$ cat src/rtl/restoring_divider_16bit.sv
// rtl/restoring_divider_16bit.sv - 32/16 unsigned restoring divider, one quotient bit per clock
// Optional macro DIVIDER_EXCEPTION_CHECK_EN flags divide-by-zero/overflow up front.
module restoring_divider_16bit (
    input  logic        clk,
    input  logic        rst,
    input  logic        start,
    input  logic [31:0] dividend,
    input  logic [15:0] divisor,
    output logic        busy,
    output logic        done,
    output logic [15:0] quotient,
    output logic [15:0] remainder,
    output logic        error
);

    typedef enum logic [1:0] {
        IDLE = 2'd0,
        RUN  = 2'd1,
        DONE = 2'd2
    } state_t;

    state_t      state;
    state_t      state_next;
    logic [16:0] r;
    logic [15:0] q;
    logic [15:0] d;
    logic [3:0]  cnt;

    logic [16:0] r_sh;
    logic [17:0] diff;
    logic        borrow;
    logic [16:0] r_next;
    logic [15:0] q_next;
    logic        accept;
    logic        finish;
    logic        blocked;

`ifdef DIVIDER_EXCEPTION_CHECK_EN
    logic exc_pend;
    logic exc_hit;
    logic exc_fire;

    assign exc_hit  = (divisor == 16'h0000) || (dividend[31:16] >= divisor);
    assign exc_fire = (state == IDLE) && exc_pend;
    assign blocked  = exc_pend;
`else
    assign blocked  = 1'b0;
    assign error    = 1'b0;
`endif

    // A set r[16] means the true shifted value exceeds any divisor, so never borrow.
    always_comb begin
        r_sh   = {r[15:0], q[15]};
        diff   = {1'b0, r_sh} - {2'b00, d};
        borrow = diff[17] & ~r[16];
        if (borrow) begin
            r_next = r_sh;
            q_next = {q[14:0], 1'b0};
        end else begin
            r_next = diff[16:0];
            q_next = {q[14:0], 1'b1};
        end
    end

    // DONE falls through to the IDLE accept so back-to-back runs complete every 17 cycles.
    always_comb begin
        state_next = state;
        accept     = 1'b0;
        finish     = 1'b0;
        case (state)
            IDLE: begin
                if (start && !blocked) begin
                    accept = 1'b1;
                end
`ifdef DIVIDER_EXCEPTION_CHECK_EN
                if (exc_pend) begin
                    state_next = DONE;
                end
`endif
            end
            RUN: begin
                if (cnt == 4'd15) begin
                    finish     = 1'b1;
                    state_next = DONE;
                end
            end
            DONE: begin
                state_next = IDLE;
                if (start) begin
                    accept = 1'b1;
                end
            end
            default: state_next = IDLE;
        endcase
        if (accept) begin
`ifdef DIVIDER_EXCEPTION_CHECK_EN
            state_next = exc_hit ? IDLE : RUN;
`else
            state_next = RUN;
`endif
        end
    end

    always_ff @(posedge clk or posedge rst) begin
        if (rst) begin
            state     <= IDLE;
            r         <= 17'd0;
            q         <= 16'd0;
            d         <= 16'd0;
            cnt       <= 4'd0;
            quotient  <= 16'd0;
            remainder <= 16'd0;
        end else begin
            state <= state_next;
            if (accept) begin
                r   <= {1'b0, dividend[31:16]};
                q   <= dividend[15:0];
                d   <= divisor;
                cnt <= 4'd0;
            end else if (state == RUN) begin
                r   <= r_next;
                q   <= q_next;
                cnt <= cnt + 4'd1;
            end
            if (finish) begin
                quotient  <= q_next;
                remainder <= r_next[15:0];
            end
`ifdef DIVIDER_EXCEPTION_CHECK_EN
            if (exc_fire) begin
                quotient  <= 16'hFFFF;
                remainder <= 16'h0000;
            end
`endif
        end
    end

`ifdef DIVIDER_EXCEPTION_CHECK_EN
    always_ff @(posedge clk or posedge rst) begin
        if (rst) begin
            exc_pend <= 1'b0;
            error    <= 1'b0;
        end else begin
            if (accept) begin
                exc_pend <= exc_hit;
            end else if (exc_fire) begin
                exc_pend <= 1'b0;
            end
            if (finish) begin
                error <= 1'b0;
            end else if (exc_fire) begin
                error <= 1'b1;
            end
        end
    end
`endif

    assign busy = (state == RUN);
    assign done = (state == DONE);

endmodule

$ cat config.mk
export PLATFORM = ihp-sg13g2
export DESIGN_NAME = restoring_divider_16bit
export DESIGN_NICKNAME = d
export VERILOG_FILES = /design/src/rtl/restoring_divider_16bit.sv
export SDC_FILE = /design/constraint.sdc
export NUM_CORES = 1
export LEC_CHECK = 0
export BUFFER_PORTS_ARGS = -buffer_cell sg13g2_buf_2
export CORE_MARGIN = 20
export CORE_UTILIZATION = 43
export CTS_CLUSTER_SIZE = 6
export DETAILED_ROUTE_END_ITERATION = 10
export GPL_ROUTABILITY_DRIVEN = 0
export SLEW_MARGIN = 20
export SYNTH_ARGS = -nofsm -noshare
export SYNTH_HDL_FRONTEND = slang
export SYNTH_SLANG_ARGS = --single-unit
$ cat constraint.sdc
create_clock -name clk -period 3.5 [get_ports clk]
set_input_delay 0.525 -clock clk [delete_from_list [all_inputs] [get_ports clk]]
set_output_delay 0.525 -clock clk [all_outputs]
set_load 0.02 [all_outputs]
=== Word-level counts from Yosys, hierarchy flattened ===
Cells that the tools add are included.

* Register bits: 87
* Bits of input ports: 51
* Output and inout bits: 35

* $add $sub $neg: 2
* Equality and inequality tests: 5
* Muxes and demuxes: 15
* Bitwise logic cells: 2
* Reductions and logical operators: 4

{| class="wikitable"
|+ Operator list
! cell !! number
|-
| 17-bit 2-to-1 mux || 3
|-
| 16-bit 2-to-1 mux || 2
|-
| 17-bit by 16-bit subtractor with 18-bit output || 1
|-
| 4-bit 2-to-1 mux || 2
|-
| 1-bit 2-to-1 mux || 5
|-
| 4-bit by 1-bit adder with 4-bit output, second input constant || 1
|-
| 4-bit == test, second input constant || 1
|-
| 2-bit 2-to-1 mux || 2
|-
| 2-bit one-hot mux with 2 select lines || 1
|-
| 3-bit by 1-bit != test with 1-bit output, second input constant || 1
|-
| 2-bit by 1-bit == test with 1-bit output, second input constant || 1
|-
| 2-bit == test, second input constant || 1
|-
| 2-bit zero test || 1
|-
| 2-bit != test, second input constant || 1
|-
| 2-bit AND reduction || 1
|-
| 2-bit nonzero test || 1
|-
| 2-bit OR reduction || 1
|-
| 1-bit bitwise AND || 1
|-
| 1-bit NOT || 1
|}

=== Depth between registers and ports, before layout ===
Gate-level depths: netlist of run 1.

* Depth after elaboration: 5
* Mapped depth: 12
* Depth with buffers taken out: 9

=== Least setup slack after synthesis of run 1 ===
OpenSTA, ideal clock, no wires.

* Path type: register to register
* Start: register d[0]
* End: register remainder[15]
* Setup time: 130 ps
* Data arrival time: 1513 ps
* Required time: 3370 ps
* Slack: 1857 ps
* Stages on the path, launching flop included: 11
* Path buffers: 1
* Cells stage by stage: dfrbpq_1 -> nor2b_1 -> a21oi_1 -> a221oi_1 -> buf_2 -> o21ai_1 -> nor4_1 -> nor3_2 -> a221oi_1 -> mux2_1 -> o21ai_1

* Longest elaborated chain between the ends: 3

{| class="wikitable"
|+ RTL lines
! item !! RTL line !! source
|-
| start: declaration || 26 || <nowiki>logic [15:0] d;</nowiki>
|-
| start signal: assignment || 118 || <nowiki>d <= divisor;</nowiki>
|-
| 17-bit by 16-bit subtractor with 18-bit output (*) || 54 || <nowiki>diff = {1'b0, r_sh} - {2'b00, d};</nowiki>
|-
| 1-bit bitwise AND || 55 || <nowiki>borrow = diff[17] & ~r[16];</nowiki>
|-
| 17-bit 2-to-1 mux (*) || 56 || <nowiki>if (borrow) begin</nowiki>
|-
| end signal: assignment || 127 || <nowiki>remainder <= r_next[15:0];</nowiki>
|-
| end: declaration || 12 || <nowiki>output logic [15:0] remainder,</nowiki>
|}

Every way passes the cells marked *; elsewhere a longest branch is shown, timed or not.
A chain may end at the register's enable or synchronous reset.

=== Worst setup path after layout of run 1 ===
* Start: register d[4]
* End: register remainder[4]

The elaborated chain is that of the path after synthesis.

==> results of run 1 <==
registers in the layout (all words and copies together), names as in the netlist:
name	flops
r	17
d	16
q	16
quotient	16
remainder	16
cnt	4
state	2
stage by stage:
step | utilization [%] | instances | setup slack [ns]
after floorplan | - | 497 | 1.26
after global placement | 48.2 | 590 | 1.47
after detailed placement | 48.2 | 590 | 1.38
after CTS | 52.4 | 616 | 1.32
after global routing | 52.4 | 616 | 1.13
final | 52.4 | 616 | 1.33
Yosys cell counts:
cell      count  area [um^2]
dfrbpq_1     87         4260
nand2_1      65          472
o21ai_1      48          435
a22oi_1      39          423
buf_1        28          203
mux2_1       28          508
nor2_1       28          203
xnor2_1      21          305
inv_1        19          103
nor2b_1      18          163
a21oi_1      16          145
nand3_1      16          145
nand2b_1     15          136
a221oi_1      7          102
nand4_1       7         76.2
nor3_1        7         63.5
xor2_1        7          102
a21o_1        6         76.2
or2_1         5         45.4
and2_1        4         36.3
buf_2         4         36.3
buf_8         3         70.8
nor4_1        3         32.7
or3_1         3         38.1
a21oi_2       2         29.0
buf_4         2         29.0
or4_1         2         29.0
and3_1        1         12.7
nand2b_2      1         14.5
nand3b_1      1         12.7
nor2b_2       1         12.7
nor3_2        1         16.3
nor4_2        1         21.8
tielo         1         7.26
layer usage:
layer	vias up	global-route usage (%)	wire length [um]
Metal1	2029	-	-
Metal2	1768	18.9	9210
Metal4	0	0	259
Metal3	56	11.5	7630
Metal5	-	0	0
cell usage in the layout (no fill, tap or decap):
| cell type | n |
|---|---|
| inv_1 | 28 |
| mux2_1 | 28 |
| nand2_1 | 65 |
| nor2b_2 | 1 |
| nor3_1 | 7 |
| nor4_1 | 3 |
| or2_1 | 5 |
| nand2b_1 | 15 |
| or3_1 | 3 |
| nand3_1 | 16 |
| nor2b_1 | 18 |
| xnor2_1 | 21 |
| buf_1 | 46 |
| a22oi_1 | 39 |
| nand4_1 | 7 |
| nand3b_1 | 1 |
| or4_1 | 2 |
| tielo | 1 |
| nor3_2 | 1 |
| nor2_1 | 28 |
| o21ai_1 | 48 |
| buf_8 | 1 |
| nor4_2 | 1 |
| buf_2 | 84 |
| a221oi_1 | 7 |
| a21o_1 | 6 |
| xor2_1 | 7 |
| and2_1 | 4 |
| a21oi_2 | 2 |
| and3_1 | 1 |
| buf_16 | 16 |
| dfrbpq_1 | 87 |
| a21oi_1 | 16 |
| nand2b_2 | 1 |
worst min-delay path: stages, from the launching register on:
cell and delay, ns:
dfrbpq_1 0.17, nand2_1 0.03, o21ai_1 0.04
how the worst min path moves through the flow:
stage | endpoint | slack, ns | cells after the start
CTS | remainder[4]$_DFFE_PP0P_ | 0.28 | 2
global placement | remainder[12]$_DFFE_PP0P_ | 0.27 | 2
floorplan | r[16]$_DFFE_PP0P_ | 0.27 | 2
global route | remainder[4]$_DFFE_PP0P_ | 0.30 | 2
finish | remainder[4]$_DFFE_PP0P_ | 0.28 | 2
detailed placement | remainder[4]$_DFFE_PP0P_ | 0.28 | 2
where the power goes:
part	internal, uW	switching, uW	total [uW]
sequential	2020	265	2290
clock	692	322	1010
combinational	824	1090	1910
total	3540	1680	5220
kinds of logic after synthesis:
kind of cell | count (synthesis)
AO/OA/AOI/OAI | 118
multiplexers | 28
other | 1
flip-flops | 87
XOR/XNOR | 28
buffers and inverters | 56
AND/OR/NAND/NOR | 179
final cells by class:
cell class              instances  share of cell area, %
clock buffers                  17                   7.55
flip-flops and latches         87                   42.9
clock inverters                 9                  0.494
tie cells                       1                 0.0731
repair buffers                130                   11.0
multi-input cells             353                   36.9
inverters                      19                   1.04
==> results.toml, run 1 <==
[setup_path]
path_buf_inv = 2
worst-path-stages = 11
max_stage_delay_ns = 0.35
cp_slowest_cell = "a221oi_1"
crit_required_ns = 3.67
r2r-end = "remainder[4]$_DFFE_PP0P_"
critPathArrivalTime_ns = 2.34
r2r_setup_slack_ns = 1.33
endpoint = "remainder[4]$_DFFE_PP0P_"
endpoint_kind = "flop"
r2r_cells = 11
startpoint = "d[4]$_DFFE_PP0P_"
cp-start-kind = "flop"
crit_chain = "nor2b_1, a221oi_1, a221oi_1, o21ai_1, or3_1, a21oi_2, buf_1, buf_1, nor2_1, xnor2_1, o21ai_1"
path_class = "flop to flop"
cp_max_fo = 8
r2r-start = "d[4]$_DFFE_PP0P_"
crit_family = "compound AO/OA/AOI/OAI gates"

[grt]
grt_max_degree = 17
track_usage_pct = 7.39
grt_pass1_wl_um = 26600
grt_pass1_vias = 4040
gr-total-overflow = 0
antenna_found_initial = 0

[layout]
syn_to_final_growth_pct = 18.6
regArea_um2 = 4260
drive_gt1_share_pct = 17.4
fin_area_um2 = 9920
multiInputGateArea_um2 = 3660
fill_cells = 1090
num_antenna_cells = 0
nets = 660

[floorplan]
row_count = 36
taps = 0
fp.dieArea_um2 = 32200
pin_count = 86
die_y_um = 180
die_w_um = 180
initial_core_util_pct = 44.2
coreArea_um2 = 18900

[sta]
holdWs_ns = 0.280
tns_ns = 0
hold_viol = 0
drv_slew = 0
min_period_over_period_pct = 62.1
clock_skew_ns = 0.00719
max-slew-margin-rel_pct = 85.7
setup_violations = 0
fmax_mhz = 460
drv_fanout = 1
tightest_slew_ns = 0.360
layout_min_cycle_time_ns = 2.17
rsz0062_at_grt = "no"

[routing]
wl_per_cell_um = 27.8
drc = 0
dr.pass1.iters = 4
dr_total_vias = 3853
vias_per_cell = 6.25
drtAntennaViolNets = 0
drtIter0Drc = 199
wirelength_um = 17100

[placement]
placed_area_um2 = 9130
post-dp-hpwl_um = 13400
portBuffers = 84

[logic_synthesis]
yosys.area_share.simple_pct = 18.3
synth-xor-area-share_pct = 4.86
postSynthAreaPerCell_um2 = 16.8
synthesis.area_um2 = 8370
syn_inst = 497
yosys_warnings = 1
synth-compound-area-share_pct = 14.5
synth-seq-area-share_pct = 50.9
ys_ff_latch = 87
synthMuxAreaShare_pct = 6.07
syn_nets = 548
synth_cell_types = 34
synth_comb_area_leader = "simple AND/OR/NAND/NOR gates"

[clocking]
cts_hold_buf = 0
clock_path_buffers = 2
root_buffer = "buf_8"
insertion_delay_ns = 0.30
cts.sinks = 87
ctsResizeCount = 0
tritoncts = "done"
post-cts-setup-buffers = 0
h-tree-depth = 4
path_clk_slew_ns = 0.03
cts_buffers = 17

[outcome]
violations = "fanout limit"
status = "finished, violations left"

[min_path]
min_path_type = "flop to flop"
min_from = "remainder[4]$_DFFE_PP0P_"

[power]
ir_drop_v = 0.00532
leakagePower_uw = 0.622
finalPower_uw = 5220
powerDensity_nw_per_um2 = 526

[run]
maxCapViolations = 0
(Power assumes the default switching activity.)
==> run 2: changes to the inputs <==
Settings changed: ABC_AREA from default to 1, PLACE_DENSITY from default to 0.68.
Clock period 3.5 ns to 1.8 ns, I/O delays scaled along.
==> run 2 against run 1 <==
The run ends with fanout limit, setup timing unresolved. Critical endpoint is now r[2]$_DFFE_PP0P_. Via count grew 9.7%. Flip-flop and latch count did not move. Cell count is 19% higher. Largest cell class unchanged. Sequential share of layout area is 0.71 points lower. First-iteration DRC count is 11% lower. Worst hold slack got worse by 0.17 ns.
==> results.toml, run 2 <==
[setup_path]
critPathArrivalTime_ns = 2.45
r2r-start = "d[1]$_DFFE_PP0P_"
r2r_setup_slack_ns = -0.44
max_stage_delay_ns = 0.17
path_class = "flop to flop"
crit_family = "simple AND/OR/NAND/NOR gates"
path_buf_inv = 3
endpoint_kind = "flop"
r2r_cells = 26
cp-start-kind = "flop"
cp_max_fo = 6
crit_required_ns = 2.01
r2r-end = "r[2]$_DFFE_PP0P_"
cp_slowest_cell = "dfrbpq_1"
path_common_cell = "nand2_2"

[routing]
wl_per_cell_um = 24.5
dr_total_vias = 4227
wirelength_um = 18000
drtIter0Drc = 178
drtAntennaViolNets = 0
dr.pass1.iters = 4
vias_per_cell = 5.76
drc = 0

[sta]
max-slew-margin-rel_pct = 86.1
min_period_over_period_pct = 124
rsz0062_at_grt = "yes"
holdWs_ns = 0.113
hold_viol = 0
clock_skew_ns = 0.00421
fmax_mhz = 447
setup_violations = 35
layout_min_cycle_time_ns = 2.24
worst_slack_ns = -0.435
drv_fanout = 1
tightest_slew_ns = 0.348
drv_slew = 0

[grt]
grt_pass1_vias = 4394
grt_pass1_wl_um = 28200
track_usage_pct = 7.99
grt_max_degree = 17
gr-total-overflow = 0
antenna_found_initial = 0

[placement]
portBuffers = 84
dpl.cell_count = 636
post-dp-hpwl_um = 12600
preCtsSetupSlack_ns = -0.314

[min_path]
min_from = "divisor[13]"
hold_path_end = "d[13]$_DFFE_PP0P_"
min_path_type = "input port to flop"
hold_path_depth = 3

[layout]
top_register = "r"
fin_cells = 734
fill_cells = 944
num_antenna_cells = 0
layout_common_cells = "142 x buf_1, 89 x buf_2, 85 x dfrbpq_1"
syn_to_final_growth_pct = 29.1
nets = 778
drive_gt1_share_pct = 22.6
largest_reg_flops = 17
mostFrequentLayoutCell = "buf_1"

[clocking]
path_clk_slew_ns = 0.04
clock_path_buffers = 2
cts_buffers = 17
root_buffer = "buf_4"
tritoncts = "done"
cts_hold_buf = 0
insertion_delay_ns = 0.34
h-tree-depth = 4
cts.sinks = 87

[logic_synthesis]
synthFlopType = "dfrbpq_1"
syn_inst = 496
netlist_top_cells_area = "dfrbpq_1 54%, nand2_1 8.0%, a21oi_1 5.1%"
syn_nets = 547
yosysTopAreaCell = "dfrbpq_1"
yosys_warnings = 1
postSynthAreaPerCell_um2 = 15.8
synth-seq-area-share_pct = 54.5
synth.top_cells.by_count = "87 x dfrbpq_1, 86 x nand2_1, 48 x inv_1"
synth_cell_types = 24
ys_ff_latch = 87
synth_top_area_share_pct = 54.5
synth_most_common_cell = "dfrbpq_1"
synthesis.area_um2 = 7820

[floorplan]
coreArea_um2 = 17300
row_count = 34
initial_core_util_pct = 45.3
die_y_um = 175
taps = 0
die_w_um = 175
pin_count = 86
fp.dieArea_um2 = 30600

[outcome]
status = "finished, violations left"
violations = "fanout limit, setup timing"

[run]
maxCapViolations = 0
[run 2: changes by cell type after synthesis, sizes merged, moves of 7 or more]
cell    delta
mux2      -25
nor2      +16
a221oi     -7
nand4      -7
nand2     +37
nor2b     -14
buf       -12
inv       +31
a21oi     +26
[run 2: worst register-to-register path: stages (launching register included)]
cell	delay, ns
dfrbpq_1	0.17
inv_2	0.04
nor2_2	0.04
o21ai_1	0.14
nand2_1	0.09
nand2_2	0.05
nand2_2	0.05
nand2_2	0.04
nand2_2	0.05
nand2_2	0.05
nand2_2	0.06
nand3_1	0.07
nand3_1	0.11
nand2_2	0.06
nand2_2	0.05
nand2_2	0.04
nand3_1	0.12
nand2_2	0.07
nand3_1	0.11
nand2_2	0.05
nand3_1	0.15
nand3_1	0.13
buf_2	0.14
buf_1	0.10
nand2_2	0.05
nand2_2	0.05
o21ai_1	0.06
[run 2: through the flow]
step                      TNS (ns)  area [um^2]  util, %
after CTS                    -7.44        10000     58.1
after floorplan              -1.82         7850        -
final                       -13.43        10100     58.5
after global placement       -5.37         8980     52.0
after detailed placement     -9.19         8980     52.0
after global routing        -20.75        10100     58.5
[run 2: layout make-up]
cell class              instances  area, um^2  area share (%)
flip-flops and latches         87        4270            42.2
tie cells                       1        7.26          0.0719
inverters                      50         281            2.78
repair buffers                237        1970            19.5
clock inverters                 9        49.0           0.485
clock buffers                  17         392            3.88
multi-input cells             333        3140            31.0
[run 2: worst max path at each step]
stage / start / to / slack (ns) / depth (start not counted)
after floorplan: d[0]$_DFFE_PP0P_ / r[0]$_DFFE_PP0P_ / -0.1 / 26
after global placement: d[1]$_DFFE_PP0P_ / r[4]$_DFFE_PP0P_ / -0.20 / 26
after detailed placement: d[1]$_DFFE_PP0P_ / remainder[0]$_DFFE_PP0P_ / -0.31 / 26
after CTS: d[0]$_DFFE_PP0P_ / r[1]$_DFFE_PP0P_ / -0.25 / 26
after global routing: d[1]$_DFFE_PP0P_ / r[15]$_DFFE_PP0P_ / -0.64 / 26
final: d[1]$_DFFE_PP0P_ / r[2]$_DFFE_PP0P_ / -0.44 / 26
[run 2: timing repair]
action / in CTS / in global routing
setup endpoints to repair: 35 / 35
cloned: 0 / 0
setup buffers: 76 / 15
gates resized for setup: 18 / 17
pin swaps: 13 / 18
[run 2: metal layers]
metal   vias up  routed length [um]  global-route usage, %
Metal5        -                   0                      0
Metal3      141                7570                   12.1
Metal1     2173                   -                      -
Metal2     1911                9520                   20.0
Metal4        2                 867                  0.896
[run 2: logic make-up (layout without fill, tap and decap cells)]
logic type | count (synthesis) | count (layout) | synth area share, %
simple gates | 188 | 188 | 19.3
flops | 87 | 87 | 54.5
xor+xnor | 18 | 18 | 3.34
buf+inv | 75 | 313 | 6.82
mux | 3 | 3 | 0.696
other cells | 1 | 1 | 0.0928
compound gates | 124 | 124 | 15.2
Power of run 2 is left out: the tool's default activity adds up to more than one toggle a clock period on the data nets, which glitch-free logic cannot reach.
